[config.mk]
export PLATFORM = ihp-sg13g2
export DESIGN_NAME = seq_mult_hs_flat
export DESIGN_NICKNAME = d
export VERILOG_FILES = /design/src/rtl/seq_mult_hs_if.sv /design/src/rtl/seq_mult_hs.sv /design/src/flat_wrapper.sv
export SDC_FILE = /design/constraint.sdc
export NUM_CORES = 1
export LEC_CHECK = 0
export ABC_CLOCK_PERIOD_IN_PS = 1600
export BUFFER_PORTS_ARGS = -buffer_cell sg13g2_buf_2
export CORE_MARGIN = 24
export CORE_UTILIZATION = 58
export DETAILED_ROUTE_END_ITERATION = 10
export PLACE_DENSITY_LB_ADDON = 0.3
export SLEW_MARGIN = 5
export SYNTH_ARGS = -nofsm -noshare
export SYNTH_HDL_FRONTEND = slang
export SYNTH_SLANG_ARGS = --single-unit
[constraint.sdc]
create_clock -name clk -period 1.6 [get_ports clk]
set_clock_uncertainty 0.1 [all_clocks]
set_input_delay 0.08 -clock clk [delete_from_list [all_inputs] [get_ports clk]]
set_output_delay 0.08 -clock clk [all_outputs]
set_load 0.01 [all_outputs]
[src/rtl/seq_mult_hs_if.sv]
// Operand/product handshake bundle for seq_mult_hs.
// The slave modport is the multiplier; master is the producer/consumer side.
interface seq_mult_hs_if #(
  parameter int unsigned WIDTH = 8
);
  logic                 in_valid;
  logic                 in_ready;
  logic [WIDTH-1:0]     in_a;
  logic [WIDTH-1:0]     in_b;
  logic                 out_valid;
  logic                 out_ready;
  logic [2*WIDTH-1:0]   out_p;

  modport master (
    output in_valid, in_a, in_b, out_ready,
    input  in_ready, out_valid, out_p
  );

  modport slave (
    input  in_valid, in_a, in_b, out_ready,
    output in_ready, out_valid, out_p
  );
endinterface

[src/rtl/seq_mult_hs.sv]
// Iterative shift-add multiplier, one partial product per clock, valid/ready on both sides.
// Define MULT_SIGNED_EN for two's-complement operands and product (default: unsigned).
module seq_mult_hs #(
  parameter int unsigned WIDTH = 8
) (
  input logic          clk,
  input logic          rst_n,
  seq_mult_hs_if.slave bus
);

  localparam int unsigned CW = $clog2(WIDTH);
  localparam logic [CW-1:0] LAST = CW'(WIDTH - 1);

  typedef enum logic [1:0] {IDLE, BUSY, DONE} state_t;

  state_t               state, state_n;
  logic [WIDTH-1:0]     mcand, mult;
  logic [2*WIDTH-1:0]   acc, acc_next, result, out_p;
  logic [CW-1:0]        cnt;
  logic [WIDTH:0]       sum;
  logic [WIDTH-1:0]     mag_a, mag_b;
  logic                 last, ready, valid;
`ifdef MULT_SIGNED_EN
  logic                 neg;
`endif

  assign last = (cnt == LAST);

  always_ff @(posedge clk or negedge rst_n) begin
    if (!rst_n) state <= IDLE;
    else        state <= state_n;
  end

  always_comb begin
    state_n = state;
    ready   = 1'b0;
    valid   = 1'b0;
    case (state)
      IDLE: begin
        ready = 1'b1;
        if (bus.in_valid) state_n = BUSY;
      end
      BUSY: if (last) state_n = DONE;
      DONE: begin
        valid = 1'b1;
        if (bus.out_ready) state_n = IDLE;
      end
      default: state_n = IDLE;
    endcase
  end

  // Add into the upper half keeping the carry, then shift the whole accumulator right.
  always_comb begin
    sum      = {1'b0, acc[2*WIDTH-1:WIDTH]} + {1'b0, (mult[0] ? mcand : '0)};
    acc_next = {sum, acc[WIDTH-1:1]};
`ifdef MULT_SIGNED_EN
    mag_a  = bus.in_a[WIDTH-1] ? -bus.in_a : bus.in_a;
    mag_b  = bus.in_b[WIDTH-1] ? -bus.in_b : bus.in_b;
    result = neg ? -acc_next : acc_next;
`else
    mag_a  = bus.in_a;
    mag_b  = bus.in_b;
    result = acc_next;
`endif
  end

  always_ff @(posedge clk or negedge rst_n) begin
    if (!rst_n) begin
      mcand <= '0;
      mult  <= '0;
      acc   <= '0;
      cnt   <= '0;
      out_p <= '0;
`ifdef MULT_SIGNED_EN
      neg   <= 1'b0;
`endif
    end else begin
      case (state)
        IDLE: if (bus.in_valid) begin
          mcand <= mag_a;
          mult  <= mag_b;
          acc   <= '0;
          cnt   <= '0;
`ifdef MULT_SIGNED_EN
          neg   <= bus.in_a[WIDTH-1] ^ bus.in_b[WIDTH-1];
`endif
        end
        BUSY: begin
          acc  <= acc_next;
          mult <= mult >> 1;
          cnt  <= cnt + 1'b1;
          if (last) out_p <= result;
        end
        default: ;
      endcase
    end
  end

  assign bus.in_ready  = ready;
  assign bus.out_valid = valid;
  assign bus.out_p     = out_p;

endmodule

[src/flat_wrapper.sv]
// flat-port wrapper written by rule: the top's interface ports become plain ports
module seq_mult_hs_flat 
#(
  parameter int unsigned WIDTH = 8
)
  (clk, rst_n, bus_in_valid, bus_in_a, bus_in_b, bus_out_ready, bus_in_ready, bus_out_valid, bus_out_p);
  seq_mult_hs_if #(.WIDTH(WIDTH)) bus_i ();
  input logic clk;
  input logic rst_n;
  input wire logic [$bits(bus_i.in_valid)-1:0] bus_in_valid;
  input wire logic [$bits(bus_i.in_a)-1:0] bus_in_a;
  input wire logic [$bits(bus_i.in_b)-1:0] bus_in_b;
  input wire logic [$bits(bus_i.out_ready)-1:0] bus_out_ready;
  output wire logic [$bits(bus_i.in_ready)-1:0] bus_in_ready;
  output wire logic [$bits(bus_i.out_valid)-1:0] bus_out_valid;
  output wire logic [$bits(bus_i.out_p)-1:0] bus_out_p;
  assign bus_i.in_valid = bus_in_valid;
  assign bus_i.in_a = bus_in_a;
  assign bus_i.in_b = bus_in_b;
  assign bus_i.out_ready = bus_out_ready;
  assign bus_in_ready = bus_i.in_ready;
  assign bus_out_valid = bus_i.out_valid;
  assign bus_out_p = bus_i.out_p;
  seq_mult_hs #(.WIDTH(WIDTH)) u_core (.clk(clk), .rst_n(rst_n), .bus(bus_i));
endmodule
[ihp-sg13g2_excerpts/config.mk]
# From ihp-sg13g2/config.mk (excerpt)
# A value set with ?= is a default, which the design's own settings replace.
export DONT_USE_CELLS += \
sg13g2_lgcp_1 \
sg13g2_sighold \
sg13g2_slgcp_1 \
sg13g2_dfrbp_2
export CORE_MARGIN ?= 17.5
export PLACE_DENSITY ?= 0.65
export MIN_ROUTING_LAYER    ?= Metal2
export MAX_ROUTING_LAYER    ?= Metal5
[ihp-sg13g2_excerpts/tech.lef]
# From ihp-sg13g2/lef/sg13g2_tech.lef (excerpt)
LAYER Metal1
  TYPE ROUTING ;
  DIRECTION HORIZONTAL ;
  PITCH 0.42 ;
  WIDTH 0.16 ;
END Metal1
LAYER Metal2
  TYPE ROUTING ;
  DIRECTION VERTICAL ;
  PITCH 0.48 ;
  WIDTH 0.20 ;
END Metal2
LAYER Metal3
  TYPE ROUTING ;
  DIRECTION HORIZONTAL ;
  PITCH 0.42 ;
  WIDTH 0.20 ;
END Metal3
LAYER Metal4
  TYPE ROUTING ;
  DIRECTION VERTICAL ;
  PITCH 0.48 ;
  WIDTH 0.20 ;
END Metal4
LAYER Metal5
  TYPE ROUTING ;
  DIRECTION HORIZONTAL ;
  PITCH 0.42 ;
  WIDTH 0.20 ;
END Metal5
# From ihp-sg13g2/lef/sg13g2_stdcell.lef (excerpt)
SITE CoreSite
  CLASS CORE ;
  SIZE 0.48 BY 3.78 ;
END CoreSite
[ihp-sg13g2_excerpts/setRC.tcl]
# From ihp-sg13g2/setRC.tcl (excerpt)
# kohm/um and pF/um, for estimates until the routed wires are extracted.
set_layer_rc -layer Metal2 -resistance 2.53519E-03 -capacitance 1.69121E-04
set_layer_rc -layer Metal3 -resistance 1.54329E-03 -capacitance 1.82832E-04
set_layer_rc -layer Metal4 -resistance 6.31424E-04 -capacitance 1.66454E-04
set_layer_rc -layer Metal5 -resistance 6.84051E-04 -capacitance 8.57431E-05
set_wire_rc -signal -resistance 2.07259E-03 -capacitance 1.73072E-04
set_wire_rc -clock -resistance 2.48603E-03 -capacitance 1.44812E-04
[ihp-sg13g2_excerpts/cells.lib]
/* Excerpt of the cell library that the flow read, with its values unchanged. Cells: for some kinds
   of gate, the type with the most total area after synthesis of the first run. It also covers part
   of the worst setup path after layout of the first run. Delay tables are given for some arcs of
   that path, cut to the rows and columns near its slews and loads. Of an arc's conditions, only
   those that set its delay on the path are kept. Other cells, attributes and tables are omitted. */
/* ihp-sg13g2/lib/sg13g2_stdcell_typ_1p20V_25C.lib */
library (sg13g2_stdcell_typ_1p20V_25C) {
  delay_model : table_lookup;
  capacitive_load_unit (1,pf);
  leakage_power_unit : "1pW";
  time_unit : "1ns";
  voltage_unit : "1V";
  nom_temperature : 25;
  nom_voltage : 1.2;
  operating_conditions (sg13g2_stdcell_typ_1p20V_25C) {
    process : 1;
    temperature : 25;
    voltage : 1.2;
  }
  lu_table_template (TIMING_DELAY_7x7ds1) {
    variable_1 : input_net_transition;
    variable_2 : total_output_net_capacitance;
  }
  cell (sg13g2_a221oi_1) {
    area : 14.5152;
    pin (Y) {
      direction : "output";
      function : "!((A1*A2)+(B1*B2)+C1)";
      timing () {
        related_pin : "B1";
        timing_sense : negative_unate;
        timing_type : combinational;
        when : "(A1 * !A2 * B2 * !C1)";
        cell_rise (TIMING_DELAY_7x7ds1) {
          index_1 ("0.0966, 0.174");
          index_2 ("0.001, 0.0234, 0.039");
          values ( \
            "0.122105, 0.32595, 0.464102", \
            "0.141586, 0.351917, 0.490416" \
          );
        }
      }
    }
    pin (A1) {
      direction : "input";
      capacitance : 0.00296655;
    }
    pin (A2) {
      direction : "input";
      capacitance : 0.00300247;
    }
    pin (B1) {
      direction : "input";
      capacitance : 0.00292453;
    }
    pin (B2) {
      direction : "input";
      capacitance : 0.00302059;
    }
    pin (C1) {
      direction : "input";
      capacitance : 0.0028559;
    }
  }
  cell (sg13g2_buf_2) {
    area : 9.072;
    pin (X) {
      direction : "output";
      function : "A";
      timing () {
        related_pin : "A";
        timing_sense : positive_unate;
        timing_type : combinational;
        cell_fall (TIMING_DELAY_7x7ds1) {
          index_1 ("0.0186, 0.0966, 0.174");
          index_2 ("0.001, 0.0468");
          values ( \
            "0.0610477, 0.122568", \
            "0.0973287, 0.160149", \
            "0.121182, 0.185907" \
          );
        }
      }
    }
    pin (A) {
      direction : "input";
      capacitance : 0.00261926;
    }
  }
  cell (sg13g2_dfrbpq_1) {
    area : 48.9888;
    cell_leakage_power : 510.516;
    pin (Q) {
      direction : "output";
      function : "IQ";
    }
    pin (CLK) {
      direction : "input";
      capacitance : 0.00276968;
    }
    pin (D) {
      direction : "input";
      capacitance : 0.00141962;
    }
    pin (RESET_B) {
      direction : "input";
      capacitance : 0.00508666;
    }
    ff (IQ,IQN) {
      clear : "RESET_B'";
      clocked_on : "CLK";
      next_state : "D";
    }
  }
  cell (sg13g2_mux2_1) {
    area : 18.144;
    cell_leakage_power : 246.339;
    pin (X) {
      direction : "output";
      function : "(!S*A0)+(S*A1)";
    }
    pin (A0) {
      direction : "input";
      capacitance : 0.00278055;
    }
    pin (A1) {
      direction : "input";
      capacitance : 0.00288461;
    }
    pin (S) {
      direction : "input";
      capacitance : 0.00505031;
    }
  }
  cell (sg13g2_nand2_1) {
    area : 7.2576;
    cell_leakage_power : 81.2456;
    pin (Y) {
      direction : "output";
      function : "!(A*B)";
    }
    pin (A) {
      direction : "input";
      capacitance : 0.00288593;
    }
    pin (B) {
      direction : "input";
      capacitance : 0.00297812;
    }
  }
  cell (sg13g2_nand3_1) {
    area : 9.072;
    pin (Y) {
      direction : "output";
      function : "!(A*B*C)";
      timing () {
        related_pin : "B";
        timing_sense : negative_unate;
        timing_type : combinational;
        cell_rise (TIMING_DELAY_7x7ds1) {
          index_1 ("0.0186, 0.0966");
          index_2 ("0.001, 0.0234");
          values ( \
            "0.0295372, 0.0930953", \
            "0.057047, 0.136423" \
          );
        }
      }
    }
    pin (A) {
      direction : "input";
      capacitance : 0.00287977;
    }
    pin (B) {
      direction : "input";
      capacitance : 0.00300949;
    }
    pin (C) {
      direction : "input";
      capacitance : 0.00297917;
    }
  }
  cell (sg13g2_o21ai_1) {
    area : 9.072;
    cell_leakage_power : 126.64;
    pin (Y) {
      direction : "output";
      function : "!((A1+A2)*B1)";
      timing () {
        related_pin : "A1";
        timing_sense : negative_unate;
        timing_type : combinational;
        cell_fall (TIMING_DELAY_7x7ds1) {
          index_1 ("0.174, 0.3294");
          index_2 ("0.001, 0.0234");
          values ( \
            "0.089886, 0.206298", \
            "0.11147, 0.254549" \
          );
        }
      }
    }
    pin (A1) {
      direction : "input";
      capacitance : 0.00337155;
    }
    pin (A2) {
      direction : "input";
      capacitance : 0.0033406;
    }
    pin (B1) {
      direction : "input";
      capacitance : 0.00320963;
    }
  }
}
# After elaboration in Yosys (flattened, before gate mapping)
# Cells that the tools add are included.
# Widths: inputs -> output; s select.
dict set report word_totals {
  output_inout_bits 18
  in_bits 20
  regBits 53
  elab_cells 33
}
dict set report op_classes {
  reduce_logical 6
  eq_ne 6
  n_mux 13
  add_sub_neg 2
}
# op n
set op_table {}
lappend op_table {{$pmux 16 s2} 1}
lappend op_table {{$mux 16} 1}
lappend op_table {{$mux 8} 2}
lappend op_table {{$pmux 8 s2} 1}
lappend op_table {{$add 8x8->9} 1}
lappend op_table {{$mux 2} 3}
lappend op_table {{$pmux 2 s3} 1}
lappend op_table {{$pmux 3 s2} 1}
lappend op_table {{$reduce_and 2->1} 3}
lappend op_table {{$ne 2x2->1 const B} 2}
lappend op_table {{$add 3x1->3 const B} 1}
lappend op_table {{$eq 3x3->1 const B} 1}
lappend op_table {{$mux 3} 1}
lappend op_table {{$reduce_and 3->1} 1}
lappend op_table {{$eq 2x1->1 const B} 1}
lappend op_table {{$eq 2x2->1 const B} 1}
lappend op_table {{$logic_not 2->1} 1}
lappend op_table {{$mux 1} 2}
lappend op_table {{$ne 2x1->1 const B} 1}
lappend op_table {{$reduce_bool 2->1} 1}

# Logic depth before layout (Yosys ltp)
# Gate-level depths: netlist of the first run.
dict set report depth {
  ltp_word 3
  ltp_mapped 8
  ltp_nobuf 7
}

# Worst setup path before layout of the first run
# No wires, ideal clock.
dict set report synth_timing {
  kind {reg-to-reg}
  from {register u_core.acc[8]}
  to {register u_core.out_p[14] (netlist: u_core.bus.out_p[14])}
  setup_time_ns 0.132
  required_ns 1.368
  path_buffers 1
  arrival_time_ns 1.174
  slack_ns 0.194
  synth_period_minus_slack_ns 1.406
  path_stages_with_launch 9
  path_cell_list {dfrbpq_1 > nand3_1 > a221oi_1 > o21ai_1 > buf_4 > and4_1 > or4_1 > o21ai_1 > nand4_1}
}
dict set report synth_between {
  elab_chain_len 1
}
# element line
set synth_lines {}
lappend synth_lines {{from (decl)} seq_mult_hs.sv:18} ;# logic [2*WIDTH-1:0] acc, acc_next, result, out_p;
lappend synth_lines {{from (signal assigned)} seq_mult_hs.sv:89} ;# acc <= acc_next;
lappend synth_lines {{$add 8x8->9} seq_mult_hs.sv:54} ;# sum = {1'b0, acc[2*WIDTH-1:WIDTH]} + {1'b0, (mult[0] ? mcand : '0)};
lappend synth_lines {{to (signal assigned)} seq_mult_hs.sv:92} ;# if (last) out_p <= result;
lappend synth_lines {{to (decl)} seq_mult_hs.sv:18}
# Every way passes these cells.
# A chain may end at the register's enable or synchronous reset.

# Worst setup path in the final report of the first run
dict set report layout_timing {
  from {register u_core.mcand[1]}
  to {register u_core.acc[13]}
}
dict set report layout_between {
  elab_chain_len 3
}
# element line
set layout_lines {}
lappend layout_lines {{from (decl)} seq_mult_hs.sv:17} ;# logic [WIDTH-1:0] mcand, mult;
lappend layout_lines {{from (signal assigned)} seq_mult_hs.sv:80} ;# mcand <= mag_a;
lappend layout_lines {{$mux 8} seq_mult_hs.sv:54}
lappend layout_lines {{$add 8x8->9} seq_mult_hs.sv:54}
lappend layout_lines {{$pmux 16 s2} seq_mult_hs.sv:78} ;# case (state)
# Every way passes these cells.

# Use of the excerpt's cells after synthesis of the first run
# lib_cell n area_um2
set synth_cell_usage {}
lappend synth_cell_usage {dfrbpq_1 52 2547.4}
lappend synth_cell_usage {mux2_1 17 308.4}
lappend synth_cell_usage {o21ai_1 31 281.2}
lappend synth_cell_usage {nand2_1 29 210.5}
lappend synth_cell_usage {nand3_1 14 127.0}
lappend synth_cell_usage {a221oi_1 1 14.5}
lappend synth_cell_usage {{types not in the excerpt (22)} 158 1505.4}
lappend synth_cell_usage {{all cells} 302 4994.5}

# Cell delays on the worst setup path of the routed design of the first run
# Loads are pin plus wire capacitance. Wire resistance can move a delay away from a plain table lookup.
dict set report layout_path_start {
  kind {reg-to-reg}
  launch_clock_arrival_ns 0.2358
}
# lib_cell pins edge_in_out input_wire_delay_ns input_slew_ns load_pF cell_delay_ns out_arrival_ns
set layout_path_arcs {}
lappend layout_path_arcs {dfrbpq_2 {CLK -> Q} {rise -> rise} 0.0000 0.0478 0.0196 0.2106 0.4464}
lappend layout_path_arcs {nand3_1 {C -> Y} {rise -> fall} 0.0002 0.0521 0.0099 0.1227 0.5693}
lappend layout_path_arcs {a221oi_1 {B1 -> Y} {fall -> rise} 0.0001 0.1031 0.0134 0.2373 0.8066}
lappend layout_path_arcs {o21ai_1 {A1 -> Y} {rise -> fall} 0.0001 0.2267 0.0138 0.1687 0.9755}
lappend layout_path_arcs {buf_2 {A -> X} {fall -> fall} 0.0001 0.1184 0.0232 0.1347 1.1102}
lappend layout_path_arcs {nand3_1 {B -> Y} {fall -> rise} 0.0002 0.0495 0.0169 0.0899 1.2003}
lappend layout_path_arcs {nand3_1 {A -> Y} {rise -> fall} 0.0002 0.1070 0.0147 0.1631 1.3636}
lappend layout_path_arcs {nand4_1 {D -> Y} {fall -> rise} 0.0002 0.1630 0.0068 0.1082 1.4720}
lappend layout_path_arcs {nand3b_1 {B -> Y} {rise -> fall} 0.0001 0.0771 0.0032 0.0887 1.5608}
dict set report layout_path_end {
  arrival_time_ns 1.5608
  required_ns 1.6220
  slack_ns 0.0611
}

==> results of run 1 <==
## what timing repair did
item	CTS	global route
hold buffers	18	0
pin swaps	1	8
gates cloned	0	0
setup endpoints to repair	1	10
setup buffers	0	9
hold endpoints to repair	22	0
gates resized for setup	0	8
## kinds of logic after synthesis
kind of cell,after synthesis
xor gates and xnor gates,8
AOI/OAI and AO/OA,76
and+or+nand+nor,107
DFF,52
muxes,17
buffers and inverters,42
## synth_stat cells
cell type	n	share of area, %
nand4_1	9	2.0
buf_4	6	1.7
nor2_1	18	2.6
xnor2_1	5	1.5
and3_1	1	0.25
o21ai_1	31	5.6
or4_1	1	0.29
buf_8	1	0.47
or2_2	1	0.22
or2_1	2	0.36
buf_1	13	1.9
nor4_1	2	0.44
and2_1	11	2.0
mux2_1	17	6.2
a221oi_1	1	0.29
nand3b_1	3	0.76
and4_1	2	0.58
nor2b_1	4	0.73
nand2b_1	3	0.54
xor2_1	3	0.87
nor3_1	7	1.3
inv_1	22	2.4
a21oi_1	19	3.5
dfrbpq_1	52	51
nand3_1	14	2.5
a22oi_1	14	3.0
a21o_1	11	2.8
nand2_1	29	4.2
## stage by stage
| step | setup WS (ns) | instance area (µm²) | utilization [%] | hold WS, ns | total power [mW] |
|---|---|---|---|---|---|
| 6_report | 0.0611 | 5940 | 73.7 | 0.0202 | 5.28 |
| 5_1_grt | -0.0799 | 5940 | 73.7 | 0.0283 | 5.62 |
| 4_1_cts | 0.00181 | 5860 | 72.7 | 0.00989 | 5.20 |
| 3_5_place_dp | 0.0126 | 5410 | 67.2 | 0.162 | 4.68 |
| 3_3_place_gp | 0.114 | 5410 | 67.2 | 0.160 | 4.58 |
| 2_1_floorplan | 0.194 | 5000 | - | 0.0770 | 4.11 |
## state kept, by name (all words and copies together) (netlist names)
name              flops
u_core.mult           8
u_core.mcand          8
u_core.acc           15
u_core.state          2
u_core.cnt            3
u_core.bus.out_p     16
## cell type report
type                    count  area (µm²)
clock buffers               9         131
clock inverters             4        21.8
fillers                   362        2120
inverters                  22         122
multi-input cells         208        2130
flip-flops and latches     52        2560
repair buffers            102         978
## worst max path at each step
stage	startpoint	to	depth (start not counted)
after floorplan	u_core.acc[8]	u_core.bus.out_p[14]	8
after global placement	u_core.acc[8]	u_core.acc[15]	8
after detailed placement	u_core.acc[8]	u_core.acc[13]	8
after CTS	u_core.acc[8]	u_core.acc[13]	8
after global routing	u_core.mcand[1]	u_core.acc[13]	8
final	u_core.mcand[1]	u_core.acc[13]	8
## metal layers
layer	wire length [µm]	share of wire, %
Metal2	5060	51
Metal3	4350	44
Metal4	447	4.5
Metal5	0	0
## power by group
| part | switching [mW] | internal (mW) |
|---|---|---|
| Clock | 0.287 | 0.215 |
| Sequential | 0.287 | 2.55 |
| Combinational | 1.08 | 0.860 |
## worst register-to-register path, stage by stage, from the launching register on
cell	delay [ns]
dfrbpq_2	0.21
nand3_1	0.12
a221oi_1	0.24
o21ai_1	0.17
buf_2	0.13
nand3_1	0.09
nand3_1	0.16
nand4_1	0.11
nand3b_1	0.09
==> impl_metrics.tcl, run 1 <==
set metrics [dict create \
    status "completed" \
    cts_tree "done" \
    antenna_found_initial 0 \
    nWellTaps 0 \
    crit_top_cell "nand3_1" \
    cp_top_family "simple AND/OR/NAND/NOR gates" \
    period_minus_slack_ns 1.54 \
    final-setup-viol-count 0 \
    fanout_violations 0 \
    drive_gt1_share_pct 14.9 \
    drv_cap 0 \
    fin_nets 415 \
    drc 0 \
    rsz0062_at_grt "true" \
    fmax_mhz 650 \
    final_cell_mix "dfrbpq_1, buf_1, buf_2" \
    synth_cells 302 \
    slew_headroom_pct 88.2 \
    yosysSeqAreaShare_pct 51.0 \
    slew_viol_final 0 \
    cts_inserted_buffers 9 \
    r2r-end "u_core.acc[13]" \
    drtPass1Iterations 4 \
    start_kind "register" \
    grt_max_degree 9 \
    core_area_um2 8050 \
    crit_chain "nand3_1 -> a221oi_1 -> o21ai_1 -> buf_2 -> nand3_1 -> nand3_1 -> nand4_1 -> nand3b_1" \
    row_count 23 \
    drt_iter0_markers 186 \
    synth-compound-area-share_pct 15.2 \
    cts_root_buf "buf_4" \
    hold_depth 4 \
    synthXorXnorAreaFrac_pct 2.32 \
    cpPeakStageDelay_ns 0.24 \
    reg2reg_depth 8 \
    holdCritStartpoint "bus_in_b[0]" \
    clk_path_buf_depth 2 \
    cp.required_ns 1.62 \
    synth_comb_area_leader "simple AND/OR/NAND/NOR gates" \
    grt_remaining_overflow 0 \
    synthSimpleGateAreaFrac_pct 18.8 \
    finalHoldViolations 0 \
    io_pins 38 \
    timing.rr.start "u_core.mcand[1]" \
    power_density_nw_per_um2 890 \
    totalWireLength_mm 9.86 \
    use_metal3_pct 11.0 \
    post-route-period-util_pct 96.2 \
    fin_cells 397 \
    worstMarginPinSlew_ns 0.295 \
    grtUsagemetal4_pct 0 \
    ys_seq_elements 52 \
    die_x_um 141 \
    first_global_vias 2432 \
    grt_pass1_wl_mm 15.6 \
    gp_congestion 0.487 \
    ir_drop_v 0.00750 \
    viasPerCell 6.29 \
    synth.distinct_cells 28 \
    n_antenna_cell 0 \
    wl_per_cell_um 24.8 \
    vias 2496 \
    netlist_area_um2 5000 \
    clkLatencyLatePin_ns 0.24 \
    slowest_stage "a221oi_1" \
    area_delta_synth_final_pct 18.9 \
    reg2reg_slack_ns 0.06 \
    top_usage_layer "Metal2" \
    cts_sinks 52 \
    path_max_fanout 6 \
    crit_type "register to register" \
    io_buffer_count 37 \
    syn-num-nets 322 \
    setup_tns_ns 0 \
    hp-class "input port to register" \
    synth_mux_area_share_pct 6.18 \
    crit_buf_inv 1 \
    grtUsagemetal2_pct 17.8 \
    design.die.area_um2 19800 \
    arrival_ns 1.56 \
    worstHoldEndpoint "u_core.mult[0]" \
    layout_commonest_cell "dfrbpq_1" \
    die_h_um 141 \
    ant_nets 0 \
    syn_avg_cell_area_um2 16.5 \
    dp_hpwl_mm 7.38 \
    start_util_pct 62.0 \
    dp_cells 357 \
    yosys_warnings 1 \
    htree_levels 3 \
    p_leak_nw 170 \
    clk_pin_slew_ns 0.05 \
    crit_path_end_kind "register" \
    track_usage_pct 7.00 \
]
Note: power is estimated with default switching activity, not from simulation.
==> run 2: changes to the inputs <==
- BUFFER_PORTS_ARGS: -buffer_cell sg13g2_buf_2 -> not set
- CORE_UTILIZATION: 58 -> 62
- DONT_BUFFER_PORTS: not set -> 1
==> impl_metrics.tcl, run 2 (synthesized netlist as in run 1, its figures left out) <==
set metrics [dict create \
    die_h_um 138 \
    slowest_stage "or4_1" \
    grt_max_degree 53 \
    slew_headroom_pct 89.8 \
    drive_gt1_share_pct 6.46 \
    cpPeakStageDelay_ns 0.23 \
    post-route-period-util_pct 96.0 \
    drv_cap 0 \
    ir_drop_v 0.00688 \
    final_cell_mix "dfrbpq_1, buf_1, o21ai_1" \
    p_leak_nw 170 \
    ant_nets 0 \
    design.die.area_um2 19000 \
    final_util_pct 72.3 \
    path_max_fanout 4 \
    pre_cts_slack_ns 0.0341 \
    placed_cell_area_um2 5020 \
    dp_hpwl_mm 6.54 \
    layout_commonest_cell "dfrbpq_1" \
    clk_pin_slew_ns 0.05 \
    finalHoldViolations 0 \
    gp_congestion 0.486 \
    crit_type "register to register" \
    start_util_pct 64.0 \
    cts_inserted_buffers 9 \
    arrival_ns 1.54 \
    clk_path_buf_depth 2 \
    top_regs "u_core.bus.out_p (16), u_core.acc (15)" \
    cts_root_buf "buf_4" \
    drc 0 \
    fin_cells 356 \
    power_mw 5.17 \
    violations "max-fanout violations" \
    drt_iter0_markers 188 \
    io_buffer_count 0 \
    fmax_mhz 651 \
    row_count 23 \
    grt_pass1_wl_mm 14.7 \
    grt_remaining_overflow 0 \
    htree_levels 3 \
    viasPerCell 6.56 \
    track_usage_pct 6.67 \
    first_global_vias 2262 \
    vias 2334 \
    die_x_um 138 \
    start_kind "register" \
    cts_tree "done" \
    fanout_violations 1 \
    totalWireLength_mm 9.31 \
    nWellTaps 0 \
    crit_path_end_kind "register" \
    core_area_um2 7800 \
    worstMarginPinSlew_ns 0.255 \
    period_minus_slack_ns 1.54 \
    largest_reg_flops 16 \
    setup_tns_ns 0 \
    status "finished with violations" \
    drtPass1Iterations 4 \
    dp_cells 313 \
    setup_slack_ns 0.0639 \
    n_antenna_cell 0 \
    fin_area_um2 5640 \
    crit_chain "nand3_1 -> a221oi_1 -> buf_2 -> o21ai_1 -> and4_1 -> or4_1 -> o21ai_1 -> nand4_1" \
    slew_viol_final 0 \
    hp-class "input port to register" \
    fin_hold_ws_ns 0.0230 \
    wl_per_cell_um 26.2 \
    io_pins 38 \
    area_delta_synth_final_pct 12.9 \
    clkLatencyLatePin_ns 0.23 \
    final-setup-viol-count 0 \
    largest-register "u_core.bus.out_p" \
    crit_top_cell "o21ai_1" \
    power_density_nw_per_um2 917 \
    fin_nets 374 \
    cp.required_ns 1.61 \
    cts_sinks 52 \
    antenna_found_initial 0 \
]
run 2: report_power, final:
| group | switching (mW) | internal, mW |
|---|---|---|
| clock | 0.280 | 0.215 |
| sequential | 0.357 | 2.55 |
| combinational | 0.975 | 0.793 |
| total | 1.61 | 3.56 |
run 2: final timing paths:
| kind | from | to | slack, ns | cells past startpoint |
|---|---|---|---|---|
| min in group asynchronous | rst_n | u_core.cnt[1] | 0.42 | 2 |
| worst max-delay path | u_core.mcand[1] | u_core.bus.out_p[14] | 0.06 | 8 |
| worst min register to register | u_core.acc[9] | u_core.acc[9] | 0.19 | 2 |
| worst max register to register | u_core.mcand[1] | u_core.bus.out_p[14] | 0.06 | 8 |
| worst min-delay path | bus_in_valid | u_core.cnt[0] | 0.02 | 4 |
| max in group asynchronous | rst_n | u_core.mcand[2] | 0.94 | 2 |
run 2: critical path: cells and delay by family (launching register included):
family / cells / cell delay, ns
buf+inv: 1 / 0.12
compound gates: 3 / 0.38
flops: 1 / 0.22
simple gates: 4 / 0.60
run 2: cell type report:
cell class                      count  area [µm²]
Inverter                           22         120
Clock inverter                      4        21.8
Timing Repair Buffer               61         673
Multi-Input combinational cell    208        2140
Clock buffer                        9         131
Fill cell                         351        2160
Sequential cell                    52        2550
run 2: metal layers:
metal | up-vias | global-route usage (%) | wire [µm]
Metal3 | 75 | 9.25 | 3730
Metal2 | 1065 | 18.6 | 5180
Metal5 | - | 0 | 0
Metal1 | 1194 | - | -
Metal4 | 0 | 0 | 398
run 2: repair_timing:
item / CTS / global route
hold endpoints to repair: 70 / 52
hold buffers: 19 / 2
resized for setup: 0 / 8
setup buffers: 0 / 9
endpoints found under the setup margin: 0 / 10
==> run 3: changes to the inputs <==
- REMOVE_ABC_BUFFERS: not set -> 1
- TNS_END_PERCENT: not set -> 100
==> impl_metrics.tcl, run 3 (synthesized netlist as in run 1, its figures left out) <==
set metrics [dict create \
    crit_top_cell "o21ai_1" \
    slew_headroom_pct 86.2 \
    row_count 23 \
    clkPwrFrac_pct 9.6 \
    timing.rr.start "u_core.acc[8]" \
    period_minus_slack_ns 1.60 \
    crit_path_end_kind "register" \
    io_buffer_count 0 \
    largest-register "u_core.bus.out_p" \
    fin_nets 370 \
    fmax_mhz 624 \
    crit_buf_inv 1 \
    wl_per_cell_um 26.4 \
    slowest_stage "o21ai_1" \
    fanout_violations 1 \
    grt_remaining_overflow 0 \
    design.die.area_um2 19000 \
    path_max_fanout 5 \
    power_mw 5.17 \
    final-setup-viol-count 1 \
    setup_slack_ns -0.00227 \
    cts_tree "done" \
    seq_power_share_pct 56.0 \
    arrival_ns 1.61 \
    holdCritStartpoint "bus_in_valid" \
    status "finished with violations" \
    area_delta_synth_final_pct 12.2 \
    power_density_nw_per_um2 922 \
    ir_drop_v 0.0122 \
    pre_cts_slack_ns 0.0559 \
    seq_area_um2 2550 \
    top_regs "u_core.bus.out_p (16), u_core.acc (15)" \
    gp_congestion 0.501 \
    grt_pass1_wl_mm 14.6 \
    cts_root_buf "buf_4" \
    crit_chain "a21oi_1 -> a221oi_1 -> o21ai_1 -> buf_2 -> nand3_1 -> and2_1 -> o21ai_1 -> o21ai_1" \
    die_h_um 138 \
    start_util_pct 64.0 \
    totalWireLength_mm 9.29 \
    track_usage_pct 6.68 \
    rsz0062_at_grt "true" \
    final_cell_mix "dfrbpq_1, buf_1, o21ai_1" \
    multi_input_area_um2 2140 \
    drv_cap 0 \
    cts_sinks 52 \
    drive_gt1_share_pct 5.68 \
    antenna_found_initial 0 \
    die_x_um 138 \
    drc 0 \
    start_kind "register" \
    crit_type "register to register" \
    viasPerCell 6.70 \
    clk_path_buf_depth 2 \
    slew_viol_final 0 \
    ant_nets 0 \
    finalHoldViolations 0 \
    hp-class "input port to register" \
    core_area_um2 7800 \
    layout_commonest_cell "dfrbpq_1" \
    clkLatencyLatePin_ns 0.23 \
    combinationalPowerShare_pct 34.4 \
    n_antenna_cell 0 \
    cpPeakStageDelay_ns 0.26 \
    io_pins 38 \
    htree_levels 3 \
    worstMarginPinSlew_ns 0.346 \
    post-route-period-util_pct 100 \
    internal-power_mw 3.55 \
    dp_hpwl_mm 6.54 \
    crit_start "u_core.acc[8]" \
    largest_reg_flops 16 \
    drtPass1Iterations 4 \
    clk_pin_slew_ns 0.05 \
    p_switching_mw 1.62 \
    nWellTaps 0 \
    vias 2359 \
    swShare_pct 31.4 \
    cp.required_ns 1.61 \
    nFillCells 355 \
    reg2reg_slack_ns -0.002 \
    cp_top_family "compound AO/OA/AOI/OAI gates" \
    drt_iter0_markers 208 \
    cts_inserted_buffers 9 \
    violations "max-fanout violations, negative setup slack" \
    grt_max_degree 53 \
    first_global_vias 2276 \
    p_leak_nw 172 \
]
## run 3: metrics by stage
step | TNS [ns] | std cells | cell area, µm² | hold slack, ns | util [%]
3_5_place_dp | 0 | 312 | 5020 | 0.104 | 64.3
5_1_grt | -0.939 | 352 | 5600 | 0.0986 | 71.8
6_report | -0.00227 | 352 | 5600 | 0.0841 | 71.8
4_1_cts | 0 | 343 | 5460 | -0.148 | 70.0
2_1_floorplan | 0 | 282 | 4790 | 0.0770 | -
3_3_place_gp | 0 | 312 | 5020 | 0.104 | 64.3
## run 3: worst register-to-register path, stage delays in order, from the launching register on
cell and delay [ns]:
dfrbpq_2 0.21, a21oi_1 0.11, a221oi_1 0.09, o21ai_1 0.26, buf_2 0.17, nand3_1 0.16, and2_1 0.15, o21ai_1 0.14
o21ai_1 0.09
## run 3: final timing paths
check | endpoint | cells past startpoint
setup reg to reg | u_core.acc[15] | 8
hold / removal | u_core.acc[7] | 3
min in group asynchronous | u_core.state[0] | 2
max in group asynchronous | u_core.mult[0] | 2
hold reg to reg | u_core.mult[2] | 2
setup / recovery | u_core.acc[15] | 8
## run 3: power by group through the flow
stage                     combinational (mW)  sequential [mW]  clock [mW]
after floorplan                         1.15             2.85           0
after global placement                  1.54             2.90           0
after detailed placement                1.61             2.92           0
after CTS                               1.64             2.90       0.507
after global routing                    1.97             2.96       0.546
final                                   1.78             2.89       0.498
## run 3: routing by layer
layer | track usage (%) | wire [µm]
Metal2 | 17.0 | 4830
Metal4 | 0.120 | 450
Metal5 | 0 | 24
Metal3 | 10.4 | 3980
## run 3: timing repair
action                                  4_1_cts  5_1_grt
hold endpoints to repair                     70       52
setup buffers                                 0        7
hold buffers                                 18        2
endpoints found under the setup margin        0       10
resized for setup                             0        7
## run 3: layout make-up
| class | count | area share, % |
|---|---|---|
| clock buffers | 9 | 2.33 |
| clock inverters | 4 | 0.388 |
| inverters | 22 | 2.14 |
| multi-input cells | 208 | 38.3 |
| flip-flops and latches | 52 | 45.6 |
| repair buffers | 57 | 11.3 |
